This run uses the ASAP7 PDK with modified .lib files. The gates' delay, capacitance and power values were changed, so the results differ from those of the original ASAP7. The other PDK files (.lef, .gds, wire RC) are unchanged.

--- src/rtl/ula_multiciclo_if.sv ---
// Request/result bundle between the register file side and the multi-cycle ALU.
// Flag signals exist only when ULA_FLAGS_EN is defined.
interface ula_multiciclo_if #(
  parameter int WIDTH = 8
);
  logic             enable;
  logic [3:0]       opcode;
  logic [WIDTH-1:0] regA;
  logic [WIDTH-1:0] regB;
  logic             busy;
  logic             done;
  logic [WIDTH-1:0] saidaULA;
  logic [WIDTH-1:0] saidaAlta;
  logic             erro;
`ifdef ULA_FLAGS_EN
  logic             zero;
  logic             negativo;
  logic             carry;
  logic             overflow;
`endif

  modport master (
    output enable, opcode, regA, regB,
`ifdef ULA_FLAGS_EN
    input  zero, negativo, carry, overflow,
`endif
    input  busy, done, saidaULA, saidaAlta, erro
  );

  modport slave (
    input  enable, opcode, regA, regB,
`ifdef ULA_FLAGS_EN
    output zero, negativo, carry, overflow,
`endif
    output busy, done, saidaULA, saidaAlta, erro
  );
endinterface

--- src/rtl/ula_multiciclo.sv ---
// Multi-cycle ALU: single-cycle logic/arith ops (latency 1), iterative MUL/DIV one bit per cycle
// (latency WIDTH); requests while busy are dropped. Optional flags via ULA_FLAGS_EN.
module ula_multiciclo #(
  parameter int WIDTH = 8
) (
  input  logic              clock,
  input  logic              reset,
  ula_multiciclo_if.slave   bus
);
  localparam int CNT_W = $clog2(WIDTH) + 1;

  localparam logic [3:0] OP_ZERO = 4'b0000;
  localparam logic [3:0] OP_ADD  = 4'b0001;
  localparam logic [3:0] OP_SUB  = 4'b0010;
  localparam logic [3:0] OP_MUL  = 4'b0011;
  localparam logic [3:0] OP_DIV  = 4'b0100;
  localparam logic [3:0] OP_AND  = 4'b0101;
  localparam logic [3:0] OP_OR   = 4'b0110;
  localparam logic [3:0] OP_NOTA = 4'b0111;
  localparam logic [3:0] OP_XOR  = 4'b1000;
  localparam logic [3:0] OP_XNOR = 4'b1001;
  localparam logic [3:0] OP_PASA = 4'b1010;
  localparam logic [3:0] OP_PASB = 4'b1011;

  typedef enum logic {IDLE, CALC} state_t;

  state_t           state;
  logic [CNT_W-1:0] cnt;
  logic [WIDTH-1:0] acc_hi, acc_lo, op_b;
  logic             op_div;
  logic             busy_q, done_q, erro_q;
  logic [WIDTH-1:0] lo_q, hi_q;

  logic [WIDTH-1:0] sc_lo, sc_hi;
  logic             sc_err, is_iter;
  logic             st_div;
  logic [WIDTH-1:0] st_hi, st_lo, st_b;
  logic [WIDTH:0]   mul_sum, rem_sh;
  logic             q_bit;
  logic [WIDTH-1:0] nx_hi, nx_lo;

  always_comb begin
    sc_lo   = '0;
    sc_hi   = '0;
    sc_err  = 1'b0;
    is_iter = 1'b0;
    case (bus.opcode)
      OP_ZERO: sc_lo = '0;
      OP_ADD:  sc_lo = bus.regA + bus.regB;
      OP_SUB:  sc_lo = bus.regA - bus.regB;
      OP_MUL:  is_iter = 1'b1;
      OP_DIV: begin
        if (bus.regB == '0) begin
          sc_lo  = '1;
          sc_hi  = bus.regA;
          sc_err = 1'b1;
        end else begin
          is_iter = 1'b1;
        end
      end
      OP_AND:  sc_lo = bus.regA & bus.regB;
      OP_OR:   sc_lo = bus.regA | bus.regB;
      OP_NOTA: sc_lo = ~bus.regA;
      OP_XOR:  sc_lo = bus.regA ^ bus.regB;
      OP_XNOR: sc_lo = ~(bus.regA ^ bus.regB);
      OP_PASA: sc_lo = bus.regA;
      OP_PASB: sc_lo = bus.regB;
      default: sc_err = 1'b1;
    endcase
  end

  // The first iteration runs on the accept edge straight from the ports, so the
  // last one lands WIDTH-1 edges later and done shows in the WIDTH-th cycle.
  always_comb begin
    if (state == IDLE) begin
      st_div = (bus.opcode == OP_DIV);
      st_hi  = '0;
      st_lo  = bus.regA;
      st_b   = bus.regB;
    end else begin
      st_div = op_div;
      st_hi  = acc_hi;
      st_lo  = acc_lo;
      st_b   = op_b;
    end
    mul_sum = {1'b0, st_hi} + (st_lo[0] ? {1'b0, st_b} : '0);
    rem_sh  = {st_hi, st_lo[WIDTH-1]};
    q_bit   = (rem_sh >= {1'b0, st_b});
    if (st_div) begin
      nx_hi = q_bit ? (rem_sh[WIDTH-1:0] - st_b) : rem_sh[WIDTH-1:0];
      nx_lo = {st_lo[WIDTH-2:0], q_bit};
    end else begin
      nx_hi = mul_sum[WIDTH:1];
      nx_lo = {mul_sum[0], st_lo[WIDTH-1:1]};
    end
  end

`ifdef ULA_FLAGS_EN
  logic sc_c, sc_v;
  logic fl_zero, fl_neg, fl_carry, fl_ovf;

  always_comb begin
    sc_c = 1'b0;
    sc_v = 1'b0;
    if (bus.opcode == OP_ADD) begin
      sc_c = (sc_lo < bus.regA);
      sc_v = (bus.regA[WIDTH-1] == bus.regB[WIDTH-1]) && (sc_lo[WIDTH-1] != bus.regA[WIDTH-1]);
    end else if (bus.opcode == OP_SUB) begin
      sc_c = (bus.regA < bus.regB);
      sc_v = (bus.regA[WIDTH-1] != bus.regB[WIDTH-1]) && (sc_lo[WIDTH-1] != bus.regA[WIDTH-1]);
    end
  end

  assign bus.zero     = fl_zero;
  assign bus.negativo = fl_neg;
  assign bus.carry    = fl_carry;
  assign bus.overflow = fl_ovf;
`endif

  always_ff @(posedge clock) begin
    if (reset) begin
      state  <= IDLE;
      cnt    <= '0;
      acc_hi <= '0;
      acc_lo <= '0;
      op_b   <= '0;
      op_div <= 1'b0;
      busy_q <= 1'b0;
      done_q <= 1'b0;
      erro_q <= 1'b0;
      lo_q   <= '0;
      hi_q   <= '0;
`ifdef ULA_FLAGS_EN
      fl_zero  <= 1'b0;
      fl_neg   <= 1'b0;
      fl_carry <= 1'b0;
      fl_ovf   <= 1'b0;
`endif
    end else begin
      done_q <= 1'b0;
      case (state)
        IDLE: begin
          if (bus.enable) begin
            if (is_iter) begin
              state  <= CALC;
              busy_q <= 1'b1;
              cnt    <= CNT_W'(1);
              acc_hi <= nx_hi;
              acc_lo <= nx_lo;
              op_b   <= bus.regB;
              op_div <= (bus.opcode == OP_DIV);
            end else begin
              done_q <= 1'b1;
              lo_q   <= sc_lo;
              hi_q   <= sc_hi;
              erro_q <= sc_err;
`ifdef ULA_FLAGS_EN
              fl_zero  <= (sc_lo == '0);
              fl_neg   <= sc_lo[WIDTH-1];
              fl_carry <= sc_c;
              fl_ovf   <= sc_v;
`endif
            end
          end
        end
        CALC: begin
          acc_hi <= nx_hi;
          acc_lo <= nx_lo;
          cnt    <= cnt + 1'b1;
          if (cnt == CNT_W'(WIDTH - 1)) begin
            state  <= IDLE;
            cnt    <= '0;
            busy_q <= 1'b0;
            done_q <= 1'b1;
            lo_q   <= nx_lo;
            hi_q   <= nx_hi;
            erro_q <= 1'b0;
`ifdef ULA_FLAGS_EN
            fl_zero  <= (nx_lo == '0);
            fl_neg   <= nx_lo[WIDTH-1];
            fl_carry <= !op_div && (nx_hi != '0);
            fl_ovf   <= 1'b0;
`endif
          end
        end
        default: state <= IDLE;
      endcase
    end
  end

  assign bus.busy      = busy_q;
  assign bus.done      = done_q;
  assign bus.erro      = erro_q;
  assign bus.saidaULA  = lo_q;
  assign bus.saidaAlta = hi_q;
endmodule

--- src/flat_wrapper.sv ---
// flat-port wrapper written by rule: the top's interface ports become plain ports
module ula_multiciclo_flat 
#(
  parameter int WIDTH = 8
)
  (clock, reset, bus_enable, bus_opcode, bus_regA, bus_regB, bus_busy, bus_done, bus_saidaULA, bus_saidaAlta, bus_erro);
  ula_multiciclo_if #(.WIDTH(WIDTH)) bus_i ();
  input  logic clock;
  input  logic reset;
  input wire logic [$bits(bus_i.enable)-1:0] bus_enable;
  input wire logic [$bits(bus_i.opcode)-1:0] bus_opcode;
  input wire logic [$bits(bus_i.regA)-1:0] bus_regA;
  input wire logic [$bits(bus_i.regB)-1:0] bus_regB;
  output wire logic [$bits(bus_i.busy)-1:0] bus_busy;
  output wire logic [$bits(bus_i.done)-1:0] bus_done;
  output wire logic [$bits(bus_i.saidaULA)-1:0] bus_saidaULA;
  output wire logic [$bits(bus_i.saidaAlta)-1:0] bus_saidaAlta;
  output wire logic [$bits(bus_i.erro)-1:0] bus_erro;
  assign bus_i.enable = bus_enable;
  assign bus_i.opcode = bus_opcode;
  assign bus_i.regA = bus_regA;
  assign bus_i.regB = bus_regB;
  assign bus_busy = bus_i.busy;
  assign bus_done = bus_i.done;
  assign bus_saidaULA = bus_i.saidaULA;
  assign bus_saidaAlta = bus_i.saidaAlta;
  assign bus_erro = bus_i.erro;
  ula_multiciclo #(.WIDTH(WIDTH)) u_core (.clock(clock), .reset(reset), .bus(bus_i));
endmodule
--- config.mk ---
export PLATFORM = asap7
export DESIGN_NAME = ula_multiciclo_flat
export DESIGN_NICKNAME = d
export VERILOG_FILES = /design/src/rtl/ula_multiciclo_if.sv /design/src/rtl/ula_multiciclo.sv /design/src/flat_wrapper.sv
export SDC_FILE = /design/constraint.sdc
export NUM_CORES = 1
export LEC_CHECK = 0
export BUFFER_PORTS_ARGS = -buffer_cell BUFx2_ASAP7_75t_R
export CAP_MARGIN = 20
export CORE_MARGIN = 1
export CORE_UTILIZATION = 40
export CORNER = WC
export DETAILED_ROUTE_END_ITERATION = 8
export GPL_TIMING_DRIVEN = 0
export SLEW_MARGIN = 20
export SYNTH_ARGS = -nofsm -noshare
export SYNTH_HDL_FRONTEND = slang
export SYNTH_SLANG_ARGS = --single-unit
export TNS_END_PERCENT = 1
export WC_NLDM_LIB_FILES = /design/modified/asap7sc7p5t_AO_RVT_SS_nldm_211120.lib /design/modified/asap7sc7p5t_INVBUF_RVT_SS_nldm_220122.lib /design/modified/asap7sc7p5t_OA_RVT_SS_nldm_211120.lib /design/modified/asap7sc7p5t_SIMPLE_RVT_SS_nldm_211120.lib /design/modified/asap7sc7p5t_SEQ_RVT_SS_nldm_220123.lib
--- constraint.sdc ---
# times in ps, capacitances in fF
create_clock -name clock -period 1540 [get_ports clock]
set_clock_uncertainty 20 [all_clocks]
set_input_delay 385 -clock clock [delete_from_list [all_inputs] [get_ports clock]]
set_output_delay 385 -clock clock [all_outputs]
set_load 0.5 [all_outputs]
--- asap7_excerpts/config.mk ---
# From asap7/config.mk (excerpt)
# A value set with ?= is a default, which the design's own settings replace.
export DONT_USE_CELLS          = *x1p*_ASAP7* *xp*_ASAP7*
export DONT_USE_CELLS          += SDF* ICG*
export IO_PLACER_H             ?= M4
export IO_PLACER_V             ?= M5
export PLACE_DENSITY ?= 0.60
export MIN_ROUTING_LAYER       ?= M2
export MIN_CLK_ROUTING_LAYER   ?= M4
export MAX_ROUTING_LAYER       ?= M7
--- asap7_excerpts/tech.lef ---
# From asap7/lef/asap7_tech_1x_201209.lef (excerpt)
LAYER M2
  TYPE ROUTING ;
  DIRECTION HORIZONTAL ;
  WIDTH 0.018 ;
  PITCH 0.045 0.036 ;
END M2
LAYER M3
  TYPE ROUTING ;
  DIRECTION VERTICAL ;
  PITCH 0.036 ;
  WIDTH 0.018 ;
END M3
LAYER M4
  TYPE ROUTING ;
  DIRECTION HORIZONTAL ;
  PITCH 0.048 ;
  WIDTH 0.024 ;
END M4
LAYER M5
  TYPE ROUTING ;
  DIRECTION VERTICAL ;
  PITCH 0.048 ;
  WIDTH 0.024 ;
END M5
LAYER M6
  TYPE ROUTING ;
  DIRECTION HORIZONTAL ;
  PITCH 0.064 ;
  WIDTH 0.032 ;
END M6
LAYER M7
  TYPE ROUTING ;
  DIRECTION VERTICAL ;
  PITCH 0.064 ;
  WIDTH 0.032 ;
  TYPE ROUTING ;
  DIRECTION VERTICAL ;
END M7
# From asap7/lef/asap7sc7p5t_28_R_1x_220121a.lef (excerpt)
SITE asap7sc7p5t
  CLASS CORE ;
  SIZE 0.054 BY 0.270 ;
END asap7sc7p5t
--- asap7_excerpts/setRC.tcl ---
# From asap7/setRC.tcl (excerpt)
# kohm/um and fF/um, for estimates until the routed wires are extracted.
set_layer_rc -layer M2 -resistance 4.62311E-02 -capacitance 1.84542E-01
set_layer_rc -layer M3 -resistance 3.63251E-02 -capacitance 1.53955E-01
set_layer_rc -layer M4 -resistance 2.03083E-02 -capacitance 1.89434E-01
set_layer_rc -layer M5 -resistance 1.93005E-02 -capacitance 1.71593E-01
set_layer_rc -layer M6 -resistance 1.18619E-02 -capacitance 1.76146E-01
set_layer_rc -layer M7 -resistance 1.25311E-02 -capacitance 1.47030E-01
set_wire_rc -signal -resistance 3.23151E-02 -capacitance 1.73323E-01
set_wire_rc -clock -resistance 5.13971E-02 -capacitance 1.44549E-01
--- asap7_excerpts/modified/cells.lib ---
/* modified .lib: these are not the original PDK's values */
/* Excerpt of the modified library that the flow read. Cells: for some kinds of gate, the type with
   the most total area after synthesis of the first run. Some cells of the worst setup path after
   layout of the first run are included. Delay tables are given for some arcs of that path, cut to
   the rows and columns near its slews and loads. Where several tables fit an arc's edges, the
   slowest sets its delay; tables that set no delay on this path are left out. Further tables are
   examples, with their first few index points only. All files have the units and conditions of the
   first. Other cells, attributes and tables are omitted. */
/* /design/modified/asap7sc7p5t_AO_RVT_SS_nldm_211120.lib (modified) */
library (asap7sc7p5t_AO_RVT_SS_nldm_211120) {
  delay_model : table_lookup;
  capacitive_load_unit (1,ff);
  leakage_power_unit : "1pW";
  time_unit : "1ps";
  voltage_unit : "1V";
  input_threshold_pct_fall : 50;
  input_threshold_pct_rise : 50;
  nom_voltage : 0.63;
  output_threshold_pct_fall : 50;
  output_threshold_pct_rise : 50;
  slew_lower_threshold_pct_fall : 10;
  slew_lower_threshold_pct_rise : 10;
  slew_upper_threshold_pct_fall : 90;
  slew_upper_threshold_pct_rise : 90;
  lu_table_template (delay_template_7x7_x1) {
    variable_1 : input_net_transition;
    variable_2 : total_output_net_capacitance;
  }
  power_lut_template (power_template_7x7_x1) {
    variable_1 : input_transition_time;
    variable_2 : total_output_net_capacitance;
  }
  cell (AO21x1_ASAP7_75t_R) {
    area : 0.08748;
    leakage_power () {
      value : 2648.65;
    }
    pin (Y) {
      direction : output;
      function : "(A1 * A2) + (B)";
      max_capacitance : 46.08;
      internal_power () {
        related_pin : "B";
        when : "(!A1 * !A2)";
        rise_power (power_template_7x7_x1) {
          index_1 ("5, 10, 20");
          index_2 ("0.72, 1.44, 2.88");
          values ( \
            "0.142016, 0.146675, 0.150235", \
            "0.137902, 0.142741, 0.146638", \
            "0.130339, 0.13462, 0.139468" \
          );
        }
      }
    }
    pin (A1) {
      direction : input;
      capacitance : 0.668858;
    }
    pin (A2) {
      direction : input;
      capacitance : 0.686728;
    }
    pin (B) {
      direction : input;
      capacitance : 0.687883;
    }
  }
  cell (AOI211x1_ASAP7_75t_R) {
    area : 0.17496;
    pin (Y) {
      direction : output;
      function : "(!A1 * !B * !C) + (!A2 * !B * !C)";
      max_capacitance : 46.08;
      timing () {
        related_pin : "A1";
        timing_sense : negative_unate;
        timing_type : combinational;
        cell_rise (delay_template_7x7_x1) {
          index_1 ("20, 40, 80");
          index_2 ("0.72, 1.44");
          values ( \
            "39.9799, 51.8577", \
            "45.9796, 58.4919", \
            "53.2749, 67.6932" \
          );
        }
      }
    }
    pin (A1) {
      direction : input;
      capacitance : 0.98895;
    }
    pin (A2) {
      direction : input;
      capacitance : 1.09572;
    }
    pin (B) {
      direction : input;
      capacitance : 1.06615;
    }
    pin (C) {
      direction : input;
      capacitance : 1.17573;
    }
  }
}
/* /design/modified/asap7sc7p5t_INVBUF_RVT_SS_nldm_220122.lib (modified) */
library (asap7sc7p5t_INVBUF_RVT_SS_nldm_211120) {
  lu_table_template (delay_template_7x7_x1) {
    variable_1 : input_net_transition;
    variable_2 : total_output_net_capacitance;
  }
  cell (BUFx2_ASAP7_75t_R) {
    area : 0.0729;
    leakage_power () {
      value : 2809.99;
    }
    pin (Y) {
      direction : output;
      function : "A";
      max_capacitance : 92.16;
    }
    pin (A) {
      direction : input;
      capacitance : 0.612865;
    }
  }
  cell (BUFx4f_ASAP7_75t_R) {
    area : 0.11664;
    pin (Y) {
      direction : output;
      function : "A";
      max_capacitance : 184.32;
      timing () {
        related_pin : "A";
        timing_sense : positive_unate;
        timing_type : combinational;
        cell_rise (delay_template_7x7_x1) {
          index_1 ("80, 160, 320");
          index_2 ("5.76, 11.52, 23.04");
          values ( \
            "77.6103, 92.5743, 121.605", \
            "98.7662, 113.996, 142.839", \
            "127.69, 143.434, 172.223" \
          );
        }
      }
    }
    pin (A) {
      direction : input;
      capacitance : 1.14782;
    }
  }
  cell (INVx1_ASAP7_75t_R) {
    area : 0.04374;
    leakage_power () {
      value : 742.516;
    }
    pin (Y) {
      direction : output;
      function : "!A";
      max_capacitance : 46.08;
      timing () {
        related_pin : "A";
        timing_sense : negative_unate;
        timing_type : combinational;
        cell_fall (delay_template_7x7_x1) {
          index_1 ("80, 160");
          index_2 ("1.44, 2.88, 5.76");
          values ( \
            "53.5431, 73.0861, 101.831", \
            "72.8239, 99.7534, 140.556" \
          );
        }
      }
    }
    pin (A) {
      direction : input;
      capacitance : 0.711882;
    }
  }
}
/* /design/modified/asap7sc7p5t_OA_RVT_SS_nldm_211120.lib (modified) */
library (asap7sc7p5t_OA_RVT_SS_nldm_211120) {
  lu_table_template (delay_template_7x7_x1) {
    variable_1 : input_net_transition;
    variable_2 : total_output_net_capacitance;
  }
  cell (OA211x2_ASAP7_75t_R) {
    area : 0.11664;
    leakage_power () {
      value : 1930.46;
    }
    pin (Y) {
      direction : output;
      function : "(A1 * B * C) + (A2 * B * C)";
      max_capacitance : 92.16;
    }
    pin (A1) {
      direction : input;
      capacitance : 0.556597;
    }
    pin (A2) {
      direction : input;
      capacitance : 0.592126;
    }
    pin (B) {
      direction : input;
      capacitance : 0.448879;
    }
    pin (C) {
      direction : input;
      capacitance : 0.461442;
    }
  }
  cell (OA21x2_ASAP7_75t_R) {
    area : 0.10206;
    pin (Y) {
      direction : output;
      function : "(A1 * B) + (A2 * B)";
      max_capacitance : 92.16;
      timing () {
        related_pin : "B";
        timing_sense : positive_unate;
        timing_type : combinational;
        when : "(A1 * !A2)";
        cell_fall (delay_template_7x7_x1) {
          index_1 ("10, 20, 40, 80");
          index_2 ("2.88, 5.76, 11.52");
          values ( \
            "34.865, 43.5241, 59.5986", \
            "39.056, 47.727, 63.812", \
            "46.8741, 55.6454, 71.6545", \
            "58.6163, 67.5581, 83.8382" \
          );
        }
      }
    }
    pin (A1) {
      direction : input;
      capacitance : 0.630996;
    }
    pin (A2) {
      direction : input;
      capacitance : 0.667797;
    }
    pin (B) {
      direction : input;
      capacitance : 0.653878;
    }
  }
}
/* /design/modified/asap7sc7p5t_SIMPLE_RVT_SS_nldm_211120.lib (modified) */
library (asap7sc7p5t_SIMPLE_RVT_SS_nldm_211120) {
  lu_table_template (delay_template_7x7_x1) {
    variable_1 : input_net_transition;
    variable_2 : total_output_net_capacitance;
  }
  power_lut_template (power_template_7x7_x1) {
    variable_1 : input_transition_time;
    variable_2 : total_output_net_capacitance;
  }
  cell (AND2x2_ASAP7_75t_R) {
    area : 0.08748;
    leakage_power () {
      value : 3207.01;
    }
    pin (Y) {
      direction : output;
      function : "(A * B)";
      max_capacitance : 92.16;
      timing () {
        related_pin : "B";
        timing_sense : positive_unate;
        timing_type : combinational;
        cell_fall (delay_template_7x7_x1) {
          index_1 ("20, 40, 80");
          index_2 ("1.44, 2.88");
          values ( \
            "34.3828, 39.1776", \
            "41.728, 46.435", \
            "53.0922, 58.2315" \
          );
        }
      }
    }
    pin (A) {
      direction : input;
      capacitance : 0.447496;
    }
    pin (B) {
      direction : input;
      capacitance : 0.490388;
    }
  }
  cell (FAx1_ASAP7_75t_R) {
    area : 0.20412;
    leakage_power () {
      value : 2759.11;
    }
    pin (CON) {
      direction : output;
      function : "(!A * !B) + (!A * !CI) + (!B * !CI)";
      max_capacitance : 46.08;
    }
    pin (SN) {
      direction : output;
      function : "(A * B * !CI) + (A * !B * CI) + (!A * B * CI) + (!A * !B * !CI)";
      max_capacitance : 46.08;
    }
    pin (A) {
      direction : input;
      capacitance : 1.79912;
    }
    pin (B) {
      direction : input;
      capacitance : 1.96855;
    }
    pin (CI) {
      direction : input;
      capacitance : 1.49383;
    }
  }
  cell (MAJx2_ASAP7_75t_R) {
    area : 0.13122;
    pin (Y) {
      direction : output;
      function : "(A * B) + (A * C) + (B * C)";
      max_capacitance : 92.16;
      timing () {
        related_pin : "C";
        timing_sense : positive_unate;
        timing_type : combinational;
        when : "(A * !B)";
        cell_rise (delay_template_7x7_x1) {
          index_1 ("160, 320");
          index_2 ("1.44, 2.88");
          values ( \
            "91.8785, 100.996", \
            "116.394, 126.245" \
          );
        }
      }
    }
    pin (A) {
      direction : input;
      capacitance : 0.594792;
    }
    pin (B) {
      direction : input;
      capacitance : 1.11947;
    }
    pin (C) {
      direction : input;
      capacitance : 0.944404;
    }
  }
  cell (NAND2x1_ASAP7_75t_R) {
    area : 0.08748;
    leakage_power () {
      value : 928.109;
    }
    pin (Y) {
      direction : output;
      function : "(!A) + (!B)";
      max_capacitance : 46.08;
      timing () {
        related_pin : "A";
        timing_sense : negative_unate;
        timing_type : combinational;
        cell_fall (delay_template_7x7_x1) {
          index_1 ("40, 80, 160");
          index_2 ("0.72, 1.44");
          values ( \
            "18.8761, 23.1024", \
            "24.0255, 29.6083", \
            "29.7356, 37.7366" \
          );
        }
      }
    }
    pin (A) {
      direction : input;
      capacitance : 1.15612;
    }
    pin (B) {
      direction : input;
      capacitance : 1.15556;
    }
  }
  cell (NOR2x1_ASAP7_75t_R) {
    area : 0.08748;
    leakage_power () {
      value : 1920.59;
    }
    pin (Y) {
      direction : output;
      function : "(!A * !B)";
      max_capacitance : 46.08;
      timing () {
        related_pin : "A";
        timing_sense : negative_unate;
        timing_type : combinational;
        cell_rise (delay_template_7x7_x1) {
          index_1 ("5, 10");
          index_2 ("0.72, 1.44, 2.88");
          values ( \
            "13.8053, 18.4089, 27.5156", \
            "15.421, 20.0588, 29.2029" \
          );
        }
      }
    }
    pin (A) {
      direction : input;
      capacitance : 1.18466;
    }
    pin (B) {
      direction : input;
      capacitance : 1.20412;
    }
  }
  cell (OR2x2_ASAP7_75t_R) {
    area : 0.08748;
    leakage_power () {
      value : 3468.49;
    }
    pin (Y) {
      direction : output;
      function : "(A) + (B)";
      max_capacitance : 92.16;
      timing () {
        related_pin : "A";
        timing_sense : positive_unate;
        timing_type : combinational;
        cell_rise (delay_template_7x7_x1) {
          index_1 ("5, 10");
          index_2 ("1.44, 2.88");
          values ( \
            "25.1795, 30.3012", \
            "26.9971, 32.114" \
          );
        }
      }
    }
    pin (A) {
      direction : input;
      capacitance : 0.41627;
    }
    pin (B) {
      direction : input;
      capacitance : 0.428402;
    }
  }
  cell (XNOR2x2_ASAP7_75t_R) {
    area : 0.16038;
    leakage_power () {
      value : 4723.14;
    }
    pin (Y) {
      direction : output;
      function : "(A * B) + (!A * !B)";
      max_capacitance : 92.16;
      timing () {
        related_pin : "A";
        timing_sense : positive_unate;
        timing_type : combinational;
        when : "B";
        cell_rise (delay_template_7x7_x1) {
          index_1 ("5, 10");
          index_2 ("1.44, 2.88, 5.76");
          values ( \
            "48.6611, 57.6415, 73.1581", \
            "50.6806, 59.6642, 75.1823" \
          );
        }
      }
      internal_power () {
        related_pin : "B";
        when : "!A";
        rise_power (power_template_7x7_x1) {
          index_1 ("5, 10, 20");
          index_2 ("1.44, 2.88");
          values ( \
            "0.686971, 0.696772", \
            "0.680685, 0.69028", \
            "0.674484, 0.684135" \
          );
        }
      }
    }
    pin (A) {
      direction : input;
      capacitance : 1.16383;
    }
    pin (B) {
      direction : input;
      capacitance : 1.10784;
    }
  }
}
/* /design/modified/asap7sc7p5t_SEQ_RVT_SS_nldm_220123.lib (modified) */
library (asap7sc7p5t_SEQ_RVT_SS_nldm_220123) {
  lu_table_template (delay_template_7x7) {
    variable_1 : input_net_transition;
    variable_2 : total_output_net_capacitance;
  }
  power_lut_template (passive_power_template_7x1) {
    variable_1 : input_transition_time;
  }
  cell (DFFHQNx1_ASAP7_75t_R) {
    area : 0.2916;
    leakage_power () {
      value : 5414.97;
    }
    pin (QN) {
      direction : output;
      function : "IQN";
      max_capacitance : 46.08;
      timing () {
        related_pin : "CLK";
        timing_sense : non_unate;
        timing_type : rising_edge;
        cell_rise (delay_template_7x7) {
          index_1 ("20, 40, 80");
          index_2 ("0.72, 1.44, 2.88");
          values ( \
            "100.414, 110.716, 127.609", \
            "109.592, 119.894, 136.786", \
            "123.539, 133.879, 150.776" \
          );
        }
      }
    }
    pin (CLK) {
      direction : input;
      capacitance : 0.41984;
      internal_power () {
        when : "(!D * !QN)";
        fall_power (passive_power_template_7x1) {
          index_1 ("5, 10");
          values ( \
            "0.749161, 0.74567" \
          );
        }
      }
    }
    pin (D) {
      direction : input;
      capacitance : 0.493242;
    }
    ff (IQN,IQNN) {
      clocked_on : "CLK";
      next_state : "!D";
    }
  }
}
The following results are with the modified .lib, not the original.
**The excerpt's cells in the synthesized netlist of the first run**

Instances and area:

| library cell | count | area (µm²) |
|---|---|---|
| DFFHQNx1 | 49 | 14.288 |
| AO21x1 | 55 | 4.811 |
| XNOR2x2 | 29 | 4.651 |
| NAND2x1 | 50 | 4.374 |
| OA211x2 | 35 | 4.082 |
| INVx1 | 74 | 3.237 |
| OA21x2 | 30 | 3.062 |
| BUFx2 | 39 | 2.843 |
| AND2x2 | 30 | 2.624 |
| NOR2x1 | 27 | 2.362 |
| FAx1 | 10 | 2.041 |
| OR2x2 | 21 | 1.837 |
| MAJx2 | 9 | 1.181 |
| AOI211x1 | 1 | 0.175 |
| other types (29) | 167 | 20.368 |
| total | 626 | 71.938 |

**Cell delays on the worst setup path of the routed design of the first run**

Loads are pin plus wire capacitance. Wire resistance can move a delay away from a plain table lookup.

- Path kind: reg-to-reg
- Launch clock arrival: 144.7 ps

Arc by arc:

| library cell | timing arc | transitions | input wire delay (ps) | slew at the input (ps) | output load (fF) | arc delay (ps) |
|---|---|---|---|---|---|---|
| DFFHQNx1 | CLK to QN | rise to rise | 0.0 | 64.2 | 0.70 | 117.8 |
| BUFx2 | A to Y | rise to rise | 0.1 | 36.7 | 6.64 | 81.7 |
| BUFx3 | A to Y | rise to rise | 0.8 | 84.2 | 9.98 | 98.4 |
| BUFx4f | A to Y | rise to rise | 0.8 | 86.6 | 13.42 | 98.0 |
| NAND2x1 | A to Y | rise to fall | 2.7 | 88.0 | 0.70 | 24.4 |
| OA21x2 | B to Y | fall to fall | 0.0 | 37.7 | 3.50 | 47.7 |
| AND2x2 | B to Y | fall to fall | 0.5 | 35.2 | 2.54 | 43.5 |
| FAx1 | A to CON | fall to rise | 0.2 | 21.5 | 2.84 | 88.2 |
| INVx1 | A to Y | rise to fall | 0.4 | 158.8 | 1.71 | 77.4 |
| FAx1 | CI to CON | fall to rise | 0.1 | 87.3 | 2.55 | 110.1 |
| MAJx2 | C to Y | rise to rise | 0.3 | 160.2 | 1.23 | 90.5 |
| AO211x2 | A2 to Y | rise to rise | 0.2 | 31.0 | 1.51 | 77.5 |
| AO31x2 | A3 to Y | rise to rise | 0.2 | 40.2 | 1.86 | 67.6 |
| AO222x2 | B1 to Y | rise to rise | 0.1 | 40.1 | 0.75 | 77.5 |
| BUFx3 | A to Y | rise to rise | 0.1 | 32.1 | 9.59 | 76.3 |
| BUFx3 | A to Y | rise to rise | 0.5 | 82.2 | 10.49 | 99.7 |
| NAND2x1 | B to Y | rise to fall | 1.7 | 90.4 | 1.82 | 34.6 |
| AOI211x1 | A1 to Y | fall to rise | 0.2 | 41.1 | 1.33 | 56.8 |
| OA31x2 | A2 to Y | rise to rise | 0.2 | 115.4 | 0.62 | 72.5 |

- Arrival time: 1593.8 ps
- Data required time: 1644.6 ps
- Path slack: 50.8 ps

The following results are with the modified .lib, not the original.
==> run metrics, run 1 <==
total half-perimeter wirelength after legalization and detailed placement 1480 um; share of the core filled with cells 44.1%; initial cell density of the core 40.8%; actual transition at the worst max-transition pin 229 ps; largest area contributor in the netlist DFFHQNx1_ASAP7_75t_R; status completed; Congestion Overflow GR 0; routed wire length per instance 2.49 um; global-route wire length before repair 2880 um; internal power summed over all cells 0.0884 mW; number of setup violations in the final report 0; Mapped Avg Cell Area 0.115 um^2; total of buffers placed on input and output ports 31; category of the worst setup path capture point flip-flop; P_sw 0.0308 mW; leading post-synthesis cells by instance count 74 x INVx1_ASAP7_75t_R, 55 x AO21x1_ASAP7_75t_R, 50 x NAND2x1_ASAP7_75t_R; insertion delay of the later-clocked pin in the worst-skew pair 147 ps; adder-cell share of the synthesized area 4.48%; Min Clock Period, post-route 1489 ps; last weighted congestion value of the routability-driven placer 0.581; Num Clock Sinks 49; number of iterations in the first detailed-routing pass 4; # DRC 0; die boundary width 15.4 um; placeable core area 176 um^2; required time of the critical path 1645 ps; fraction of layout cells with a size suffix above 1 41.1%; predominant post-synthesis flop cell DFFHQNx1_ASAP7_75t_R; power share of the clock group 16.9%; number of buffers added by the clock tree synthesis step 5; H-tree depth 2; Net Count, Synth 659; post-route clock period utilization 96.7%; cell area reported after detailed placement 77.1 um^2; Comb power frac 37.8%; leading cell types by total area after synthesis DFFHQNx1_ASAP7_75t_R 20%, AO21x1_ASAP7_75t_R 6.7%, XNOR2x2_ASAP7_75t_R 6.5%; maximum clock frequency 672 MHz; critical path fanouts, max 10; Relative slew margins 28.6%; final number of hold-violating endpoints 0; vias in the first global route 5274; overall power 0.120 mW; worst hold path type reg -> reg; fraction of power spent switching nets 25.6%; fin worst setup slack 50.8 ps; layout-stage area growth over the synthesis result 8.25%; minimum hold slack 105 ps; gr usage total 9.61%; reg-to-reg critical path startpoint u_core.state; std cell rows 49; simple-gate area share of the yosys netlist 22.2%; Worst Path Arrival 1594 ps; max-cap check violation count 0; largest family of logic cells by synthesized area compound AO/OA/AOI/OAI gates; vias 6010; critical path class reg -> reg; iteration-0 DRC count of the detailed router 174; Leakage Power 1270 nW; wirelength, routed 1900 um; yosys synthesis warning count 1; worst vdd ir 0.460 mV; RSZ-0062 raised after global routing false; number of max-slew violations in the final report 0; source of the critical timing path u_core.state; clock slew at reported path FFs 67 ps; xor and xnor fraction of the mapped netlist area 9.61%; fraction of power consumed by sequential logic 45.3%; share of synthesized area occupied by flip-flops and latches 19.9%; number of antenna-violating nets in the routed design 0; post-detailed-route via-to-cell ratio 7.88; most used standard cell by instance count after synthesis INVx1_ASAP7_75t_R; Root Buffer BUFx4_ASAP7_75t_R; number of register bits inferred by synthesis 49; complex-gate fraction of the synthesized area 33.5%; layout net count 697; Distinct cells, synth 43; die outline area 237 um^2; Top-Level Pins 42; post-route design area 77.9 um^2; TritonCTS clock tree built; start point of the worst min-delay path u_core.cnt[1]; number of buffers on the longest clock path 2; floorplan die height 15.4 um; launching element type of the critical path flip-flop; Yosys top cell area share 19.9%; fraction of synthesis flops using an asynchronous set or reset pin 0%; total power density per cell area 1550 nW/um^2; largest net degree at the start of global routing 20; number of antenna cells inserted 0; Post-Syn Area 71.9 um^2; cell count after synthesis 626; Placement Setup Slack -78.2 ps
state kept, by name (all words and copies together) (netlist names):
| register | flops |
|---|---|
| u_core.bus.saidaAlta | 8 |
| u_core.op_b | 8 |
| u_core.bus.saidaULA | 8 |
| u_core.op_div | 1 |
| u_core.acc_lo | 8 |
| u_core.bus.busy | 1 |
| u_core.acc_hi | 8 |
| u_core.state | 1 |
| u_core.cnt | 4 |
| u_core.bus.done | 1 |
| u_core.bus.erro | 1 |
critical path, stage by stage, from the launching register on:
cell and delay [ps]:
DFFHQNx1_ASAP7_75t_R 118, BUFx2_ASAP7_75t_R 82, BUFx3_ASAP7_75t_R 98, BUFx4f_ASAP7_75t_R 98
NAND2x1_ASAP7_75t_R 24, OA21x2_ASAP7_75t_R 48, AND2x2_ASAP7_75t_R 43, FAx1_ASAP7_75t_R 88
INVx1_ASAP7_75t_R 77, FAx1_ASAP7_75t_R 110, MAJx2_ASAP7_75t_R 91, AO211x2_ASAP7_75t_R 77
AO31x2_ASAP7_75t_R 68, AO222x2_ASAP7_75t_R 78, BUFx3_ASAP7_75t_R 76, BUFx3_ASAP7_75t_R 100
NAND2x1_ASAP7_75t_R 35, AOI211x1_ASAP7_75t_R 57, OA31x2_ASAP7_75t_R 73
cells by family after synthesis:
group / Yosys count
adder cells (fa/ha/maj): 19
AO/OA/AOI/OAI: 209
buffers and inverters: 127
flip-flops: 49
XOR/XNOR: 43
AND/OR/NAND/NOR: 179
metrics by stage:
step / cells / setup TNS, ps
CTS: 762 / 0
floorplan: 626 / 0
finish: 763 / 0
detailed placement: 755 / -477
global route: 763 / 0
global placement: 755 / -369
layer usage:
| layer | wire [um] | GRT usage, % | up-vias |
|---|---|---|---|
| M3 | 885 | 18.3 | 406 |
| M7 | 0 | 0 | - |
| M5 | 35 | 1.93 | 2 |
| M1 | - | - | 2224 |
| M2 | 772 | 23.8 | 3342 |
| M4 | 204 | 2.74 | 36 |
| M6 | 0 | 0 | 0 |
power groups by stage:
stage / logic [mW] / clock network [mW] / registers [mW]
detailed placement: 0.0453 / 0 / 0.0565
global placement: 0.0450 / 0 / 0.0565
global route: 0.0470 / 0.0214 / 0.0547
CTS: 0.0453 / 0.0203 / 0.0545
floorplan: 0.0386 / 0 / 0.0563
finish: 0.0456 / 0.0204 / 0.0546
path summary, 6_finish.rpt:
kind	endpoint	slack (ps)	depth (start not counted)
hold reg to reg	u_core.cnt[1]	105	2
hold / removal	u_core.cnt[1]	105	2
setup / recovery	u_core.bus.saidaAlta[1]	51	18
setup reg to reg	u_core.bus.saidaAlta[1]	51	18
placed cells by master, fill, tap and decap left out, types with 9 or more instances in the layout:
cell / count
MAJx2_ASAP7_75t_R: 9
OR3x1_ASAP7_75t_R: 18
AO32x1_ASAP7_75t_R: 18
AO21x1_ASAP7_75t_R: 55
OR2x2_ASAP7_75t_R: 21
NAND2x1_ASAP7_75t_R: 50
AO221x1_ASAP7_75t_R: 11
XOR2x2_ASAP7_75t_R: 13
AND2x2_ASAP7_75t_R: 30
AO22x1_ASAP7_75t_R: 12
DFFHQNx1_ASAP7_75t_R: 49
OA211x2_ASAP7_75t_R: 35
OAI21x1_ASAP7_75t_R: 12
FAx1_ASAP7_75t_R: 10
NOR2x1_ASAP7_75t_R: 27
INVx1_ASAP7_75t_R: 74
AND3x1_ASAP7_75t_R: 23
BUFx2_ASAP7_75t_R: 68
BUFx3_ASAP7_75t_R: 10
AOI21x1_ASAP7_75t_R: 15
OA21x2_ASAP7_75t_R: 30
XNOR2x2_ASAP7_75t_R: 29
layout make-up:
| cell class | instances | area [um^2] |
|---|---|---|
| clock buffer | 5 | 0.510 |
| inverter | 77 | 3.43 |
| sequential | 49 | 14.3 |
| clock inverter | 3 | 0.248 |
| fill | 917 | 98.6 |
| timing repair buffer | 32 | 2.33 |
| multi-input combinational | 450 | 50.2 |
| tap | 98 | 2.86 |
| buffer | 49 | 4.02 |
repair_timing:
item / 4_1_cts / 5_1_grt
setup buffers: 0 / 1
setup endpoints to repair: 1 / 5
gates resized for setup: 0 / 2
hold buffers: 0 / 0
pin swaps: 1 / 1
cloned: 0 / 0
Power figures use the tool's default switching activity.
==> inputs of run 2 (changes only) <==
--- a/config.mk
+++ b/config.mk
@@ -12,6 +12,7 @@
 export CORNER = WC
 export DETAILED_ROUTE_END_ITERATION = 8
 export GPL_TIMING_DRIVEN = 0
+export RECOVER_POWER = 100
 export SLEW_MARGIN = 20
 export SYNTH_ARGS = -nofsm -noshare
 export SYNTH_HDL_FRONTEND = slang
The following results are with the modified .lib, not the original.
==> run 2 against run 1 <==
Net effect:
- sequential share of layout area hardly changed
- core utilization hardly changed
- design area hardly changed
- total power hardly changed
- wire length stayed put
- non-clock buffer count stayed put
- worst setup slack worse by 3.8 ps
- via count is 0.40% higher
- global-route usage stayed put
- hold slack hardly changed
==> run metrics, run 2 (synthesized netlist as in run 1, its figures left out) <==
number of setup violations in the final report 0; layout net count 697; Worst Path Arrival 1626 ps; RSZ-0062 raised after global routing false; largest net degree at the start of global routing 20; multi-input gate area in the final layout 50.2 um^2; die outline area 237 um^2; iteration-0 DRC count of the detailed router 178; worst vdd ir 0.460 mV; last weighted congestion value of the routability-driven placer 0.581; H-tree depth 2; Top-Level Pins 42; fraction of layout cells with a size suffix above 1 41.1%; wirelength, routed 1900 um; floorplan die height 15.4 um; depth of the worst register-to-register path 18; category of the worst setup path capture point flip-flop; number of cells after detailed placement 755; status completed; start point of the worst min-delay path u_core.cnt[1]; Num Clock Sinks 49; number of max-slew violations in the final report 0; max-cap check violation count 0; total half-perimeter wirelength after legalization and detailed placement 1480 um; std cell rows 49; FF+latch area 14.3 um^2; maximum clock frequency 670 MHz; worst hold path type reg -> reg; total power density per cell area 1550 nW/um^2; insertion delay of the later-clocked pin in the worst-skew pair 148 ps; worst-case hold path end point u_core.cnt[1]; number of fill cells in the layout 919; Root Buffer BUFx4_ASAP7_75t_R; leading cell types in the layout, fill and taps excluded 74 x INVx1_ASAP7_75t_R, 72 x BUFx2_ASAP7_75t_R, 55 x AO21x1_ASAP7_75t_R; Min Clock Period, post-route 1493 ps; most frequent standard cell in the layout excluding fill and tap cells INVx1_ASAP7_75t_R; hold depth 2; register-to-register setup slack 51 ps; critical path fanouts, max 10; layout-stage area growth over the synthesis result 8.17%; number of iterations in the first detailed-routing pass 4; total of buffers placed on input and output ports 31; critical path class in -> reg; CTS hold repair buffers 0; gr usage total 9.61%; final number of hold-violating endpoints 0; die boundary width 15.4 um; vias in the first global route 5274; number of non-filler instances in the completed layout 763; Congestion Overflow GR 0; TritonCTS clock tree built; # DRC 0; number of buffers added by the clock tree synthesis step 5; launching element type of the critical path input pin; Leakage Power 1270 nW; number of antenna cells inserted 0; vias 6034; post-route clock period utilization 96.9%; actual transition at the worst max-transition pin 228 ps; routed wire length per instance 2.49 um; initial cell density of the core 40.8%; Relative slew margins 28.6%; clock slew at reported path FFs 67 ps; number of buffers on the longest clock path 2; required time of the critical path 1673 ps; placeable core area 176 um^2; reg-to-reg critical path startpoint u_core.state; RR Endpoint u_core.bus.saidaAlta[1]; number of antenna-violating nets in the routed design 0; minimum hold slack 105 ps; post-detailed-route via-to-cell ratio 7.91; global-route wire length before repair 2880 um
==> run 2: cell types whose count changed in the layout (fill, tap and decap cells not counted) <==
cell / before / now
BUFx2_ASAP7_75t_R: 68 / 72
BUFx3_ASAP7_75t_R: 10 / 6
==> run 2: stage by stage <==
stage          cell area [um^2]  worst slack [ps]  util (%)  TNS (ps)  power, mW
2_1_floorplan              72.0              17.5         -         0     0.0950
3_3_place_gp               77.1             -71.7      43.7      -369      0.102
3_5_place_dp               77.1             -78.2      43.7      -477      0.102
4_1_cts                    77.8              3.40      44.1         0      0.120
5_1_grt                    77.8              1.84      44.1         0      0.123
6_report                   77.8              47.0      44.1         0      0.120
==> run 2: power by group <==
group	switching [mW]	leakage [nW]	internal, mW
Combinational	0.0185	1030	0.0259
Clock	0.0109	16.4	0.00946
Sequential	0.00144	221	0.0529
Total	0.0308	1270	0.0883
==> run 2: worst max path at each step <==
stage             startpoint                      end  slack, ps  depth (start not counted)
6_report       bus_opcode[0]   u_core.bus.saidaULA[7]         47                         15
5_1_grt         u_core.state  u_core.bus.saidaAlta[1]          2                         18
4_1_cts         u_core.state  u_core.bus.saidaAlta[1]          3                         18
3_5_place_dp     bus_regB[0]  u_core.bus.saidaAlta[1]        -78                         16
3_3_place_gp     bus_regB[0]  u_core.bus.saidaAlta[1]        -72                         16
2_1_floorplan  bus_opcode[0]   u_core.bus.saidaULA[7]         17                         15
==> run 2: routing by layer <==
layer	part of all wire (%)	routed length, um	up-vias	global-route usage, %
M4	11	205	36	2.74
M3	47	885	410	18.3
M1	-	-	2224	-
M6	0	0	0	0
M7	0	0	-	0
M5	1.8	35	2	1.93
M2	41	772	3362	23.8
==> run 2: final cells by class <==
| type | instances | share of cell area [%] |
|---|---|---|
| Inverter | 77 | 4.40 |
| Multi-Input combinational cell | 450 | 64.5 |
| Timing Repair Buffer | 32 | 3.00 |
| Clock inverter | 3 | 0.319 |
| Buffer | 49 | 5.10 |
| Tap cell | 98 | 3.67 |
| Sequential cell | 49 | 18.4 |
| Clock buffer | 5 | 0.656 |
==> run 2: critical path, stage by stage <==
cell                 delay, ps
BUFx2_ASAP7_75t_R           58
BUFx2_ASAP7_75t_R          117
BUFx2_ASAP7_75t_R          132
OR3x1_ASAP7_75t_R           52
AND2x2_ASAP7_75t_R          36
XNOR2x2_ASAP7_75t_R         88
FAx1_ASAP7_75t_R            58
INVx1_ASAP7_75t_R           85
FAx1_ASAP7_75t_R           103
INVx1_ASAP7_75t_R           63
MAJx2_ASAP7_75t_R           91
AO222x2_ASAP7_75t_R        128
AO21x1_ASAP7_75t_R          81
AO31x2_ASAP7_75t_R          58
AO32x1_ASAP7_75t_R          84
==> run 2: timing repair <==
action | 4_1_cts | 5_1_grt
cloned | 0 | 0
setup buffers | 0 | 1
resized for setup | 0 | 2
setup endpoints to repair | 1 | 5
pin swaps | 1 | 1
==> inputs of run 3 (changes only) <==
--- a/config.mk
+++ b/config.mk
@@ -12,6 +12,7 @@
 export CORNER = WC
 export DETAILED_ROUTE_END_ITERATION = 8
 export GPL_TIMING_DRIVEN = 0
+export PLACE_DENSITY = 0.66
 export RECOVER_POWER = 100
 export SLEW_MARGIN = 20
 export SYNTH_ARGS = -nofsm -noshare
The following results are with the modified .lib, not the original.
==> run 3 against run 2 <==
Net effect:
- sequential share of layout area about the same
- worst setup slack improved by 2.0 ps
- wire length decreased by 4.4%
- design area about the same
- via count decreased by 2.5%
- maximum frequency increased by 0.13%
- total power increased by 0.39%
- critical path depth unchanged
- combinational power about the same
==> run metrics, run 3 (synthesized netlist as in run 1, its figures left out) <==
last weighted congestion value of the routability-driven placer 0.587; Comb power frac 37.6%; # DRC 0; vias in the first global route 5197; post-detailed-route via-to-cell ratio 7.71; placeable core area 176 um^2; worst hold path type reg -> reg; RSZ-0062 raised after global routing false; critical path class in -> reg; TritonCTS clock tree built; category of the worst setup path capture point flip-flop; Top Metal Used M5; number of antenna-violating nets in the routed design 0; P_sw 0.0310 mW; fraction of layout cells with a size suffix above 1 41.1%; largest net degree at the start of global routing 20; number of non-filler instances in the completed layout 763; Root Buffer BUFx4_ASAP7_75t_R; number of buffers added by the clock tree synthesis step 5; status completed; worst vdd ir 0.453 mV; die outline area 237 um^2; wire length on M4 215 um; floorplan die height 15.4 um; layout net count 697; routed wire length per instance 2.38 um; critical path fanouts, max 10; most frequent standard cell in the layout excluding fill and tap cells INVx1_ASAP7_75t_R; required time of the critical path 1674 ps; insertion delay of the later-clocked pin in the worst-skew pair 150 ps; die boundary width 15.4 um; gr usage total 9.01%; number of antenna cells inserted 0; Num Clock Sinks 49; total of buffers placed on input and output ports 31; maximum clock frequency 671 MHz; total half-perimeter wirelength after legalization and detailed placement 1430 um; number of buffers on the longest clock path 2; vias 5882; post-route clock period utilization 96.8%; power share of the clock group 17.3%; layout-stage area growth over the synthesis result 8.25%; Leakage Power 1270 nW; Worst Path Arrival 1625 ps; iteration-0 DRC count of the detailed router 192; internal power summed over all cells 0.0886 mW; H-tree depth 2; number of iterations in the first detailed-routing pass 4; Relative slew margins 29.2%; sum of routed wire segments on M2 692 um; number of setup violations in the final report 0; leading cell types in the layout, fill and taps excluded 74 x INVx1_ASAP7_75t_R, 71 x BUFx2_ASAP7_75t_R, 55 x AO21x1_ASAP7_75t_R; Top-Level Pins 42; fraction of power consumed by sequential logic 45.2%; Detail Route M3 WL 864 um; initial cell density of the core 40.8%; number of cells after detailed placement 755; actual transition at the worst max-transition pin 227 ps; launching element type of the critical path input pin; final number of hold-violating endpoints 0; std cell rows 49; wirelength, routed 1810 um; overall power 0.121 mW; number of max-slew violations in the final report 0; global-route wire length before repair 2750 um; fraction of power spent switching nets 25.7%; total power density per cell area 1550 nW/um^2; Congestion Overflow GR 0; max-cap check violation count 0; clock slew at reported path FFs 71 ps; Min Clock Period, post-route 1491 ps
==> run 3: changes by cell type in the layout (fill, tap and decap cells not counted) <==
cell               change
BUFx2_ASAP7_75t_R      -1
BUFx3_ASAP7_75t_R      +1
INVx3_ASAP7_75t_R      -1
INVx6_ASAP7_75t_R      +1
==> run 3: power by group through the flow <==
stage	Sequential, mW	Combinational (mW)	Clock (mW)
4_1_cts	0.0545	0.0453	0.0209
2_1_floorplan	0.0563	0.0386	0
3_3_place_gp	0.0565	0.0448	0
5_1_grt	0.0547	0.0468	0.0218
6_report	0.0546	0.0454	0.0209
3_5_place_dp	0.0565	0.0451	0
==> run 3: worst paths after layout <==
| kind | startpoint | end | slack, ps | cells past startpoint |
|---|---|---|---|---|
| setup / recovery | bus_opcode[0] | u_core.bus.saidaULA[7] | 49 | 15 |
| hold / removal | u_core.cnt[1] | u_core.cnt[1] | 104 | 2 |
| setup reg to reg | u_core.state | u_core.bus.saidaAlta[1] | 50 | 19 |
| hold reg to reg | u_core.cnt[1] | u_core.cnt[1] | 104 | 2 |
==> run 3: layout make-up <==
class / count / area [um^2]
inverter: 77 / 3.43
timing repair buffer: 32 / 2.35
tap: 98 / 2.86
clock inverter: 3 / 0.292
multi-input combinational: 450 / 50.2
buffer: 49 / 3.97
sequential: 49 / 14.3
clock buffer: 5 / 0.510
fill: 919 / 98.6
==> run 3: metrics by stage <==
step / util (%) / worst slack [ps] / hold WS (ps) / area [um^2] / TNS [ps]
2_1_floorplan: - / 17.5 / 99.6 / 72.0 / 0
3_3_place_gp: 43.7 / -59.9 / 105 / 77.1 / -270
3_5_place_dp: 43.7 / -67.0 / 106 / 77.1 / -378
4_1_cts: 44.1 / 16.4 / 104 / 77.9 / 0
5_1_grt: 44.1 / 4.65 / 112 / 77.9 / 0
6_report: 44.1 / 49.0 / 104 / 77.9 / 0
==> run 3: routing by layer <==
metal  global-route usage [%]  vias to the layer above
M2                       22.0                     3177
M7                          0                        -
M3                       17.7                      450
M6                          0                        0
M4                       1.99                       30
M1                          -                     2225
M5                       1.93                        0
==> run 3: what timing repair did <==
| item | 4_1_cts | 5_1_grt |
|---|---|---|
| resized for setup | 0 | 2 |
| hold buffers | 0 | 0 |
| cloned | 0 | 0 |
| setup buffers | 1 | 0 |
| setup endpoints to repair | 1 | 3 |
| pin swaps | 1 | 0 |
==> run 3: critical path: stages <==
cell and delay, ps:
BUFx2_ASAP7_75t_R 58, BUFx2_ASAP7_75t_R 115, BUFx2_ASAP7_75t_R 130, OR3x1_ASAP7_75t_R 50, AND2x2_ASAP7_75t_R 36, XNOR2x2_ASAP7_75t_R 88, FAx1_ASAP7_75t_R 64, INVx1_ASAP7_75t_R 85
FAx1_ASAP7_75t_R 105, INVx1_ASAP7_75t_R 63, MAJx2_ASAP7_75t_R 90, AO222x2_ASAP7_75t_R 126, AO21x1_ASAP7_75t_R 81, AO31x2_ASAP7_75t_R 58, AO32x1_ASAP7_75t_R 85
